--- config.mk ---
export PLATFORM = asap7
export DESIGN_NAME = spo256_allophone_feeder
export DESIGN_NICKNAME = d
export VERILOG_FILES = /design/src/rtl/spo256_allophone_feeder.sv
export SDC_FILE = /design/constraint.sdc
export NUM_CORES = 1
export LEC_CHECK = 0
export BUFFER_PORTS_ARGS = -buffer_cell BUFx2_ASAP7_75t_R
export CAP_MARGIN = 15
export CELL_PAD_IN_SITES_DETAIL_PLACEMENT = 1
export CELL_PAD_IN_SITES_GLOBAL_PLACEMENT = 2
export CORE_MARGIN = 1.2
export CORE_UTILIZATION = 39
export CORNER = BC
export DETAILED_ROUTE_END_ITERATION = 8
export GPL_TIMING_DRIVEN = 0
export MAX_ROUTING_LAYER = M5
export PLACE_DENSITY_LB_ADDON = 0.1
export SYNTH_ARGS = -nofsm -noshare
export SYNTH_HDL_FRONTEND = slang
export SYNTH_SLANG_ARGS = --single-unit
--- constraint.sdc ---
# times in ps, capacitances in fF
create_clock -name iCLK -period 322 [get_ports iCLK]
set_clock_uncertainty 15 [all_clocks]
set_input_delay 32.2 -clock iCLK [delete_from_list [all_inputs] [get_ports iCLK]]
set_output_delay 32.2 -clock iCLK [all_outputs]
set_load 0.5 [all_outputs]
--- src/rtl/spo256_allophone_feeder.sv ---
// Buffers CPC speech bytes in a small FIFO and feeds the allophone codes to an
// SPO256-AL2 one at a time. Each load is paced by the chip's LRQ handshake
// and uses a fixed setup / ALD-low / hold timing sequence.
module spo256_allophone_feeder #(
  parameter int FIFO_DEPTH = 4,
  parameter int SETUP_CYC  = 2,
  parameter int ALD_CYC    = 16,
  parameter int HOLD_CYC   = 4
) (
  input  logic                          iCLK,
  input  logic                          iRESET,
  input  logic                          iSPEECH_WRITE,
  input  logic [7:0]                    iCPC_DATA,
  input  logic                          iSPO_ENABLE,
  input  logic                          i_SPO256__LRQ,
  input  logic                          iCLR_OVERRUN,
  output logic [5:0]                    oSPO_ADR,
  output logic                          o_SPO_ALD,
  output logic [$clog2(FIFO_DEPTH):0]   oFIFO_LEVEL,
  output logic                          oFIFO_FULL,
  output logic                          oFIFO_EMPTY,
  output logic                          oBUSY,
  output logic                          oOVERRUN
);
  localparam int PW = $clog2(FIFO_DEPTH);
  localparam int LW = PW + 1;

  typedef enum logic [2:0] {S_IDLE, S_WAIT, S_SETUP, S_STROBE, S_HOLD} state_t;

  logic          r_wr_s1, r_wr_s2, r_wr_s3;
  logic [1:0]    r_wr_prime;
  logic          r_wr_arm;
  logic          r_lrq_s1, r_lrq_s2;
  logic [5:0]    r_mem [FIFO_DEPTH];
  logic [PW-1:0] r_wptr, r_rptr;
  logic [LW-1:0] r_level;
  logic          r_full, r_empty, r_ovr;
  state_t        r_state;
  logic [7:0]    r_cnt;
  logic [5:0]    r_adr;
  logic          r_ald, r_busy;

  logic          w_push, w_pop, w_wr, w_ovf;
  logic [LW-1:0] w_lvl_nxt;
  logic          w_unused;

  // Top two CPC data bits carry no allophone information.
  assign w_unused = ^iCPC_DATA[7:6];

  // Strobe and LRQ synchronisers. The edge detector is only armed once the
  // synchronised strobe has been genuinely seen low after reset, so a strobe
  // that is already high when reset releases does not count as a write.
  always_ff @(posedge iCLK) begin
    if (iRESET) begin
      r_wr_s1    <= 1'b0;
      r_wr_s2    <= 1'b0;
      r_wr_s3    <= 1'b0;
      r_wr_prime <= 2'b00;
      r_wr_arm   <= 1'b0;
      r_lrq_s1   <= 1'b0;
      r_lrq_s2   <= 1'b0;
    end else begin
      r_wr_s1    <= iSPEECH_WRITE;
      r_wr_s2    <= r_wr_s1;
      r_wr_s3    <= r_wr_s2;
      r_wr_prime <= {r_wr_prime[0], 1'b1};
      r_wr_arm   <= r_wr_arm | (r_wr_prime[1] & ~r_wr_s2);
      r_lrq_s1   <= i_SPO256__LRQ;
      r_lrq_s2   <= r_lrq_s1;
    end
  end

  assign w_push = r_wr_s2 & ~r_wr_s3 & r_wr_arm;
  assign w_pop  = (r_state == S_STROBE) && (r_cnt == 8'd0);
  // A push into a full FIFO still lands when the head leaves on the same edge.
  assign w_wr   = w_push & (~r_full | w_pop);
  assign w_ovf  = w_push & r_full & ~w_pop;

  // Next fill level from the accepted push and the pop.
  always_comb begin
    w_lvl_nxt = r_level;
    if (w_wr && !w_pop)      w_lvl_nxt = r_level + LW'(1);
    else if (!w_wr && w_pop) w_lvl_nxt = r_level - LW'(1);
  end

  // FIFO storage; only the six address bits are kept.
  always_ff @(posedge iCLK) begin
    if (w_wr && !iRESET) r_mem[r_wptr] <= iCPC_DATA[5:0];
  end

  // Pointers, level and registered full/empty/overrun flags.
  always_ff @(posedge iCLK) begin
    if (iRESET) begin
      r_wptr  <= '0;
      r_rptr  <= '0;
      r_level <= '0;
      r_full  <= 1'b0;
      r_empty <= 1'b1;
      r_ovr   <= 1'b0;
    end else begin
      if (w_wr)  r_wptr <= r_wptr + PW'(1);
      if (w_pop) r_rptr <= r_rptr + PW'(1);
      r_level <= w_lvl_nxt;
      r_full  <= (w_lvl_nxt == LW'(FIFO_DEPTH));
      r_empty <= (w_lvl_nxt == '0);
      if (w_ovf)             r_ovr <= 1'b1;
      else if (iCLR_OVERRUN) r_ovr <= 1'b0;
    end
  end

  // Load sequencer: wait for LRQ, present the address, pulse ALD, hold.
  always_ff @(posedge iCLK) begin
    if (iRESET) begin
      r_state <= S_IDLE;
      r_cnt   <= 8'd0;
      r_adr   <= 6'd0;
      r_ald   <= 1'b1;
      r_busy  <= 1'b0;
    end else begin
      case (r_state)
        S_IDLE: begin
          r_ald <= 1'b1;
          if (!r_empty && iSPO_ENABLE) begin
            r_state <= S_WAIT;
            r_busy  <= 1'b1;
          end
        end
        S_WAIT: begin
          if (!r_lrq_s2) begin
            r_adr   <= r_mem[r_rptr];
            r_cnt   <= 8'(SETUP_CYC - 1);
            r_state <= S_SETUP;
          end
        end
        S_SETUP: begin
          if (r_cnt == 8'd0) begin
            r_cnt   <= 8'(ALD_CYC - 1);
            r_ald   <= 1'b0;
            r_state <= S_STROBE;
          end else r_cnt <= r_cnt - 8'd1;
        end
        S_STROBE: begin
          if (r_cnt == 8'd0) begin
            r_ald   <= 1'b1;
            r_cnt   <= 8'(HOLD_CYC - 1);
            r_state <= S_HOLD;
          end else r_cnt <= r_cnt - 8'd1;
        end
        S_HOLD: begin
          if (r_cnt == 8'd0) begin
            r_state <= S_IDLE;
            r_busy  <= 1'b0;
          end else r_cnt <= r_cnt - 8'd1;
        end
        default: begin
          r_state <= S_IDLE;
          r_ald   <= 1'b1;
          r_busy  <= 1'b0;
        end
      endcase
    end
  end

  assign oSPO_ADR    = r_adr;
  assign o_SPO_ALD   = r_ald;
  assign oFIFO_LEVEL = r_level;
  assign oFIFO_FULL  = r_full;
  assign oFIFO_EMPTY = r_empty;
  assign oBUSY       = r_busy;
  assign oOVERRUN    = r_ovr;
endmodule

==> results.sh, run 1 <==
export IMPL_criticalPathCategory="reg -> reg"
export IMPL_hold_class="in -> reg"
export IMPL_nNetsFinal=385
export IMPL_port_buffer_count=24
export IMPL_cts_max_level=3
export IMPL_hold_depth=3
export IMPL_drt_pass1_iterations=3
export IMPL_post_synth_top_area_cell="DFFHQNx1"
export IMPL_die_w_um=12.6
export IMPL_synth_fa_ha_area_share_pct=0
export IMPL_clk_path_buf_depth=2
export IMPL_cp_end_kind="flip-flop"
export IMPL_cp_arrival_ps=285
export IMPL_mostFrequentLayoutCell="BUFx2"
export IMPL_peakVddDrop_v=0.00695
export IMPL_max_slew_margin_pct=85.5
export IMPL_clock_fmax_mhz=3930
export IMPL_synth_avg_cell_area_sq_um=0.129
export IMPL_finalCritPeriodShare_pct=79.0
export IMPL_crit_fanout=10
export IMPL_synth_compound_area_share_pct=17.8
export IMPL_stdcell_count=447
export IMPL_synthSimpleGateAreaFrac_pct=27.4
export IMPL_wl_per_cell_um=1.72
export IMPL_layout_drive_gt1_share_pct=37.3
export IMPL_critPathLaunchType="flip-flop"
export IMPL_viasPerCell=6.09
export IMPL_drc=0
export IMPL_worstReg2RegStart="r_cnt[4]"
export IMPL_synth_fp_nets=327
export IMPL_io_pins=28
export IMPL_synth_seq_cells=61
export IMPL_hold_violations=0
export IMPL_synth_xor_area_share_pct=3.57
export IMPL_die_h_um=12.6
export IMPL_min_to="oBUSY"
export IMPL_initial_core_util_pct=40.1
export IMPL_synth_top_area_share_pct=44.0
export IMPL_min_period_ps=254
export IMPL_ant_nets=0
export IMPL_wirelength_um=767
export IMPL_power_leakage_nw=30.3
export IMPL_dieArea_sq_um=158
export IMPL_rrSetupSlack_ps=68
export IMPL_ff2ff_path_depth=7
export IMPL_cts_tree="built"
export IMPL_clock_latency_ps=45
export IMPL_ys_warn_count=1
export IMPL_ctsResizeCount=0
export IMPL_crit_path_start="r_cnt[4]"
export IMPL_clock_sinks=61
export IMPL_n_fill_cell=677
export IMPL_hp_start="iSPO_ENABLE"
export IMPL_status="finished, final reports clean"
export IMPL_seq_area_frac_synth_pct=44.0
export IMPL_syn_cell_area_sq_um=40.5
export IMPL_dp_hpwl_um=532
export IMPL_clk_pin_slew_worst_paths_ps=20
export IMPL_num_rows=37
export IMPL_maxCapViolations=0
export IMPL_coreArea_sq_um=101
export IMPL_tns_ps=0
export IMPL_drv_slew=0
export IMPL_grt_pass1_vias=2792
export IMPL_rsz0062_at_grt="no"
export IMPL_synth_comb_area_leader="simple AND/OR/NAND/NOR gates"
export IMPL_syn2layout_area_growth_pct=16.8
export IMPL_grt_pass1_wl_um=1270
export IMPL_diodes=0
export IMPL_layout_common_cells="66 x BUFx2, 61 x DFFHQNx1, 36 x INVx1"
export IMPL_grt_max_degree=11
export IMPL_gr_total_overflow=0
export IMPL_placed_cells=411
export IMPL_syn_inst=313
export IMPL_place_congestion=0.563
export IMPL_drt_initial_drc_count=75
export IMPL_worst_pin_slew_ps=46.5
export IMPL_track_usage_pct=8.13
export IMPL_setup_viol=0
export IMPL_r2r_end="r_mem[1][5]"
export IMPL_yosys_top_cells_area="DFFHQNx1 44%, NOR2x1 6.9%, AO21x1 6.3%"
export IMPL_cts_buffers=9
export IMPL_cp_required_ps=352
export IMPL_power_density_nw_per_um2=19700
export IMPL_yosysUniqueCellTypes=27
export IMPL_cts_root_buf="BUFx2"
export IMPL_num_vias=2724
[layout make-up]
class,count,area (sq um),share of cell area [%]
buffer,14,1.25,2.65
multi-input combinational,200,19.7,41.8
clock buffer,12,1.12,2.38
tap,74,2.16,4.57
sequential,61,17.8,37.7
inverter,38,1.69,3.58
clock inverter,1,0.0729,0.154
timing repair buffer,47,3.43,7.25
[cells by family (layout without fill, tap and decap cells)]
| family | count (synthesis) | count (layout) |
|---|---|---|
| compound gates | 70 | 70 |
| xor+xnor | 9 | 9 |
| buf+inv | 52 | 112 |
| simple gates | 121 | 121 |
| flops | 61 | 61 |
[through the flow]
step           hold slack (ps)  power (W)  util, %  worst slack (ps)  cell area, sq um
2_1_floorplan             14.9   0.000719        -              80.5              40.5
3_3_place_gp              15.0   0.000763     44.0              66.0              44.4
3_5_place_dp              15.5   0.000764     44.0              65.0              44.4
4_1_cts                   1.61   0.000938     46.8              66.5              47.2
5_1_grt                  0.386   0.000966     46.8              59.8              47.2
6_report                  3.69   0.000932     46.8              67.6              47.2
[routing by layer]
metal  vias up  GRT usage [%]  wire, um
M4          30           1.82        29
M2        1481           14.2       365
M6           0              -         0
M7           -              -         0
M5           0           3.19        32
M1        1154              -         -
M3          59           11.5       340
[worst max path at each step]
| stage | endpoint | slack (ps) | cells past startpoint |
|---|---|---|---|
| after floorplan | r_mem[1][0] | 81 | 7 |
| after detailed placement | r_mem[1][4] | 65 | 7 |
| after CTS | r_mem[1][5] | 66 | 7 |
| final | r_mem[1][5] | 68 | 7 |
| after global placement | r_mem[1][4] | 66 | 7 |
| after global routing | r_mem[1][5] | 60 | 7 |
[flip-flops by register name, indices dropped and copies added (netlist names), 2 cells and up]
signal       cells
r_mem           24
r_cnt            8
oSPO_ADR         6
oFIFO_LEVEL      3
r_state          3
r_rptr           2
r_wptr           2
r_wr_prime       2
[critical path, stage by stage, from the launching register on]
cell and delay (ps):
DFFHQNx1 52, AND4x2 38, AND5x2 38, OA21x2 26, AND4x2 36, BUFx6f 19, NOR2x1 8, AO21x2 18
[what timing repair did]
action | in CTS | in global routing
hold buffers | 23 | 0
setup buffers | 0 | 0
hold endpoints to repair | 34 | 0
[cell usage after synthesis]
cell type and number:
DFFHQNx1 61, INVx1 36, NOR2x1 32, AO21x1 29
NAND2x1 27, AND3x1 21, OA211x2 15, OA21x2 14
OR3x1 12, AND2x2 11, BUFx2 10, XNOR2x2 8
AND4x2 5, AND4x1 4, OR2x2 4, AO21x2 3
AOI21x1 3, BUFx6f 3, OAI21x1 3, OR4x1 3
AOI211x1 2, INVx2 2, AND5x1 1, AND5x2 1
BUFx3 1, OA22x2 1, XOR2x2 1
[report_power, final]
| part | total (W) | switching, W | internal, W | leakage, nW |
|---|---|---|---|---|
| sequential | 0.000399 | 0.0000378 | 0.000361 | 9.06 |
| clock | 0.000176 | 0.000101 | 0.0000743 | 0.843 |
| combinational | 0.000357 | 0.000161 | 0.000197 | 20.4 |
| total | 0.000932 | 0.000300 | 0.000632 | 30.3 |
No activity file was read; power rests on OpenSTA's default activity.
==> inputs of run 2 (changes only) <==
==> constraint.sdc (replaced) <==
# times in ps, capacitances in fF
create_clock -name iCLK -period 261 [get_ports iCLK]
set_clock_uncertainty 15 [all_clocks]
set_input_delay 26.1 -clock iCLK [delete_from_list [all_inputs] [get_ports iCLK]]
set_output_delay 26.1 -clock iCLK [all_outputs]
set_load 0.5 [all_outputs]
==> run 2 against run 1 <==
Effect of this change:
- worst hold slack improved by 0.86 ps
- global-route usage about the same
- utilization increased by 0.16 points
- critical path depth unchanged
- routed wire length fell by 0.52%
- final area rose by 0.34%
- critical path type unchanged
- critical endpoint is now r_mem[1][4]
==> results.sh, run 2 (same netlist as run 1, synthesis figures left out) <==
export IMPL_die_h_um=12.6
export IMPL_grt_max_degree=11
export IMPL_setup_viol=0
export IMPL_mostFrequentLayoutCell="BUFx2"
export IMPL_drt_pass1_iterations=3
export IMPL_track_usage_pct=8.09
export IMPL_post_route_cell_area_sq_um=47.4
export IMPL_cts_tree="built"
export IMPL_cts_buffers=9
export IMPL_status="finished, final reports clean"
export IMPL_grt_pass1_wl_um=1270
export IMPL_coreArea_sq_um=101
export IMPL_worst_pin_slew_ps=45.6
export IMPL_max_slew_margin_pct=85.7
export IMPL_largest_reg_flops=24
export IMPL_wl_per_cell_um=1.70
export IMPL_drv_slew=0
export IMPL_drc=0
export IMPL_maxCapViolations=0
export IMPL_pre_cts_ws_ps=3.97
export IMPL_syn2layout_area_growth_pct=17.2
export IMPL_cp_top_family="simple AND/OR/NAND/NOR gates"
export IMPL_cp_required_ps=291
export IMPL_hold_class="in -> reg"
export IMPL_postCtsSetupBuffers=0
export IMPL_worst_path_largest_cell_delay_ps=50
export IMPL_num_rows=37
export IMPL_rsz0062_at_grt="no"
export IMPL_io_pins=28
export IMPL_clock_latency_ps=45
export IMPL_final_core_util_pct=47.0
export IMPL_cp_arrival_ps=284
export IMPL_min_period_ps=254
export IMPL_cts_max_level=3
export IMPL_wirelength_um=763
export IMPL_hp_start="iCPC_DATA[1]"
export IMPL_worstReg2RegStart="r_cnt[0]"
export IMPL_drt_initial_drc_count=74
export IMPL_cp_num_buf_inv=1
export IMPL_grt_pass1_vias=2798
export IMPL_clock_fmax_mhz=3940
export IMPL_rrSetupSlack_ps=7
export IMPL_num_vias=2744
export IMPL_critPathLaunchType="flip-flop"
export IMPL_criticalPathCategory="reg -> reg"
export IMPL_ant_nets=0
export IMPL_diodes=0
export IMPL_dp_hpwl_um=532
export IMPL_r2r_end="r_mem[1][4]"
export IMPL_layout_drive_gt1_share_pct=37.9
export IMPL_critPathMostFrequentCell="AND4x2"
export IMPL_cp_end_kind="flip-flop"
export IMPL_dieArea_sq_um=158
export IMPL_tns_ps=0
export IMPL_placed_cell_area_sq_um=44.4
export IMPL_gr_total_overflow=0
export IMPL_clock_sinks=61
export IMPL_viasPerCell=6.11
export IMPL_place_congestion=0.563
export IMPL_nNetsFinal=387
export IMPL_crit_fanout=10
export IMPL_path_cells="AND4x2 -> AND5x2 -> OA21x2 -> AND4x2 -> BUFx6f -> NOR2x1 -> AO21x2"
export IMPL_setup_slack_ps=7.42
export IMPL_power_leakage_nw=30.4
export IMPL_initial_core_util_pct=40.1
export IMPL_crit_slowest_cell="DFFHQNx1"
export IMPL_cts_root_buf="BUFx2"
export IMPL_hold_violations=0
export IMPL_port_buffer_count=24
export IMPL_peakVddDrop_v=0.00853
export IMPL_hold_depth=4
export IMPL_clk_pin_slew_worst_paths_ps=23
export IMPL_top_register="r_mem"
export IMPL_min_to="r_mem[0][1]"
export IMPL_die_w_um=12.6
export IMPL_clk_path_buf_depth=2
export IMPL_finalCritPeriodShare_pct=97.2
export IMPL_power_density_nw_per_um2=24300
export IMPL_layout_common_cells="68 x BUFx2, 60 x DFFHQNx1, 36 x INVx1"
export IMPL_ff2ff_path_depth=7
[run 2: changes by cell type in the layout (fill, tap and decap cells not counted), sizes merged]
| cell | before | now |
|---|---|---|
| BUF | 73 | 75 |
[run 2: metal layers]
metal	global-route usage [%]	routed length [um]	vias to the layer above
M1	-	-	1158
M2	14.1	357	1485
M3	11.4	342	73
M4	1.87	31	28
M5	3.19	31	0
M6	-	0	0
M7	-	0	-
[run 2: report_power, final]
part           switching [W]  internal, W
logic               0.000198     0.000243
registers          0.0000466     0.000447
clock network       0.000124    0.0000917
[run 2: how the worst max path moves through the flow]
stage	startpoint	end	slack (ps)	depth (start not counted)
final	r_cnt[0]	r_mem[1][4]	7	7
after global routing	r_cnt[0]	r_mem[1][5]	0.2	7
after CTS	r_cnt[4]	r_mem[1][5]	5	7
after detailed placement	r_cnt[4]	r_mem[1][4]	4	7
after global placement	r_cnt[4]	r_mem[1][4]	5	7
after floorplan	r_cnt[4]	r_mem[1][0]	20	7
[run 2: worst min-delay path: cells and delay by family]
| kind | cells | cell delay, ps |
|---|---|---|
| buf+inv | 3 | 37 |
| compound gates | 1 | 15 |
[run 2: what timing repair did]
item	4_1_cts	5_1_grt
gates resized for setup	0	1
hold buffers	25	0
setup endpoints to repair	0	3
hold endpoints to repair	36	0
[run 2: per-stage QoR]
stage	hold WS (ps)	power (W)	std cells
2_1_floorplan	13.3	0.000887	313
3_3_place_gp	15.0	0.000941	411
3_5_place_dp	15.5	0.000943	411
4_1_cts	1.96	0.00116	449
5_1_grt	0.506	0.00119	449
6_report	4.56	0.00115	449
[run 2: final cells by class]
| type | instances | area (sq um) |
|---|---|---|
| clock buffers | 12 | 1.12 |
| fillers | 679 | 53.5 |
| clock inverters | 1 | 0.0729 |
| multi-input cells | 200 | 19.7 |
| repair buffers | 49 | 3.57 |
| inverters | 38 | 1.69 |
| plain buffers | 14 | 1.25 |
| flip-flops and latches | 61 | 17.8 |
| well taps | 74 | 2.16 |
==> inputs of run 3 (changes only) <==
==> config.mk (replaced) <==
export PLATFORM = asap7
export DESIGN_NAME = spo256_allophone_feeder
export DESIGN_NICKNAME = d
export VERILOG_FILES = /design/src/rtl/spo256_allophone_feeder.sv
export SDC_FILE = /design/constraint.sdc
export NUM_CORES = 1
export LEC_CHECK = 0
export BUFFER_PORTS_ARGS = -buffer_cell BUFx2_ASAP7_75t_R
export CAP_MARGIN = 15
export CORE_MARGIN = 1.2
export CORE_UTILIZATION = 40
export CORNER = BC
export CTS_CLUSTER_SIZE = 30
export DETAILED_ROUTE_END_ITERATION = 8
export GPL_TIMING_DRIVEN = 0
export MAX_ROUTING_LAYER = M5
export SYNTH_ARGS = -nofsm -noshare
export SYNTH_HDL_FRONTEND = slang
export SYNTH_SLANG_ARGS = --single-unit
==> constraint.sdc (replaced) <==
# times in ps, capacitances in fF
create_clock -name iCLK -period 261 [get_ports iCLK]
set_clock_uncertainty 15 [all_clocks]
set_input_delay 39.15 -clock iCLK [delete_from_list [all_inputs] [get_ports iCLK]]
set_output_delay 39.15 -clock iCLK [all_outputs]
set_load 0.5 [all_outputs]
==> run 3 against run 2 <==
Effect of this change:
- routed wire length is 9.0% lower
- fmax rose by 0.42%
- die area is 2.0% lower
- combinational power hardly changed
- highest routed layer unchanged
- worst setup slack improved by 1.1 ps
==> results.sh, run 3 (same netlist as run 1, synthesis figures left out) <==
export IMPL_port_buffer_count=24
export IMPL_placed_cells=409
export IMPL_peakVddDrop_v=0.00871
export IMPL_nNetsFinal=376
export IMPL_clock_sinks=61
export IMPL_largest_reg_flops=24
export IMPL_die_w_um=12.5
export IMPL_stdcell_count=438
export IMPL_clk_pin_slew_worst_paths_ps=23
export IMPL_top_layer="M5"
export IMPL_gr_total_overflow=0
export IMPL_track_usage_pct=7.74
export IMPL_wirelength_um=694
export IMPL_setup_viol=0
export IMPL_cts_buffers=9
export IMPL_internal_power_w=0.000810
export IMPL_dr_wl_m4_um=36
export IMPL_power_leakage_nw=30.2
export IMPL_maxCapViolations=0
export IMPL_hold_violations=0
export IMPL_power_frac_seq_pct=41.9
export IMPL_grt_max_degree=11
export IMPL_finalCritPeriodShare_pct=96.8
export IMPL_coreArea_sq_um=97.1
export IMPL_die_h_um=12.5
export IMPL_cts_root_buf="BUFx2"
export IMPL_cp_required_ps=290
export IMPL_drt_initial_drc_count=57
export IMPL_power_switching_w=0.000366
export IMPL_syn2layout_area_growth_pct=15.7
export IMPL_cp_end_kind="flip-flop"
export IMPL_diodes=0
export IMPL_critPathLaunchType="flip-flop"
export IMPL_rsz0062_at_grt="no"
export IMPL_drt_pass1_iterations=3
export IMPL_combinationalPowerShare_pct=37.5
export IMPL_n_fill_cell=524
export IMPL_top_register="r_mem"
export IMPL_max_slew_margin_pct=86.2
export IMPL_power_density_nw_per_um2=25100
export IMPL_hold_class="in -> reg"
export IMPL_status="finished, final reports clean"
export IMPL_num_rows=36
export IMPL_mostFrequentLayoutCell="DFFHQNx1"
export IMPL_worst_pin_slew_ps=44.2
export IMPL_m2_length_um=326
export IMPL_drc=0
export IMPL_pre_cts_ws_ps=4.96
export IMPL_clock_latency_ps=46
export IMPL_grt_pass1_wl_um=1150
export IMPL_criticalPathCategory="reg -> reg"
export IMPL_crit_fanout=10
export IMPL_drv_slew=0
export IMPL_num_vias=2614
export IMPL_layout_common_cells="60 x DFFHQNx1, 59 x BUFx2, 36 x INVx1"
export IMPL_place_congestion=0.571
export IMPL_grt_pass1_vias=2536
export IMPL_dieArea_sq_um=155
export IMPL_min_period_ps=253
export IMPL_wl_m3_um=304
export IMPL_cts_max_level=3
export IMPL_io_pins=28
export IMPL_clock_fmax_mhz=3960
export IMPL_initial_core_util_pct=41.7
export IMPL_cp_arrival_ps=282
export IMPL_viasPerCell=5.97
export IMPL_clk_path_buf_depth=2
export IMPL_setup_slack_ps=8.48
export IMPL_ant_nets=0
export IMPL_cts_tree="built"
export IMPL_layout_drive_gt1_share_pct=36.3
export IMPL_tns_ps=0
export IMPL_swShare_pct=31.1
export IMPL_dp_hpwl_um=483
export IMPL_wl_per_cell_um=1.58
export IMPL_clockPowerShare_pct=20.6
-- run 3: cell types whose count changed in the layout (fill, tap and decap cells not counted), sizes merged --
cell	delta
BUF	-8
INV	-1
-- run 3: timing repair --
action,4_1_cts,5_1_grt
gates resized for setup,0,1
setup buffers,0,1
hold buffers,13,0
hold endpoints to repair,32,0
endpoints found under the setup margin,0,3
-- run 3: cell type report --
class / instances / area, sq um / area share, %
well taps: 72 / 2.10 / 4.48
multi-input cells: 200 / 19.7 / 42.1
clock buffers: 15 / 1.46 / 3.11
plain buffers: 14 / 1.25 / 2.68
flip-flops and latches: 61 / 17.8 / 38.0
inverters: 38 / 1.69 / 3.61
repair buffers: 38 / 2.78 / 5.95
-- run 3: worst paths after layout --
check / startpoint / end / slack [ps] / cells past startpoint
worst max register to register: r_cnt[4] / r_mem[1][4] / 8 / 7
worst min register to register: r_wr_prime[0] / r_wr_prime[1] / 16 / 1
worst min-delay path: iCPC_DATA[1] / r_mem[1][1] / 6 / 3
worst max-delay path: r_cnt[4] / r_mem[1][4] / 8 / 7
-- run 3: routing by layer --
layer	global-route usage (%)	up-vias
M7	-	-
M4	2.06	26
M6	-	0
M5	2.53	0
M2	14.6	1368
M1	-	1138
M3	10.2	82
-- run 3: stage by stage --
stage / total power, W / hold WS (ps) / utilization [%] / cell area, sq um
after detailed placement: 0.000940 / 15.6 / 45.6 / 44.3
final: 0.00118 / 5.62 / 48.2 / 46.8
after global placement: 0.000938 / 15.1 / 45.6 / 44.3
after CTS: 0.00117 / 5.03 / 48.1 / 46.7
after global routing: 0.00122 / 2.35 / 48.2 / 46.8
after floorplan: 0.000887 / 14.9 / - / 40.5
-- run 3: worst max-delay path: stages, from the launching register on --
cell,delay [ps]
DFFHQNx2,52
AND4x2,35
AND5x2,38
OA21x2,26
AND4x2,36
BUFx6f,20
NOR2x1,8
AO21x2,18
-- run 3: power by group through the flow --
stage,Clock [W],Combinational [W],Sequential [W]
finish,0.000243,0.000441,0.000492
global route,0.000259,0.000463,0.000497
CTS,0.000245,0.000438,0.000493
detailed placement,0,0.000432,0.000508
global placement,0,0.000431,0.000507
floorplan,0,0.000385,0.000502
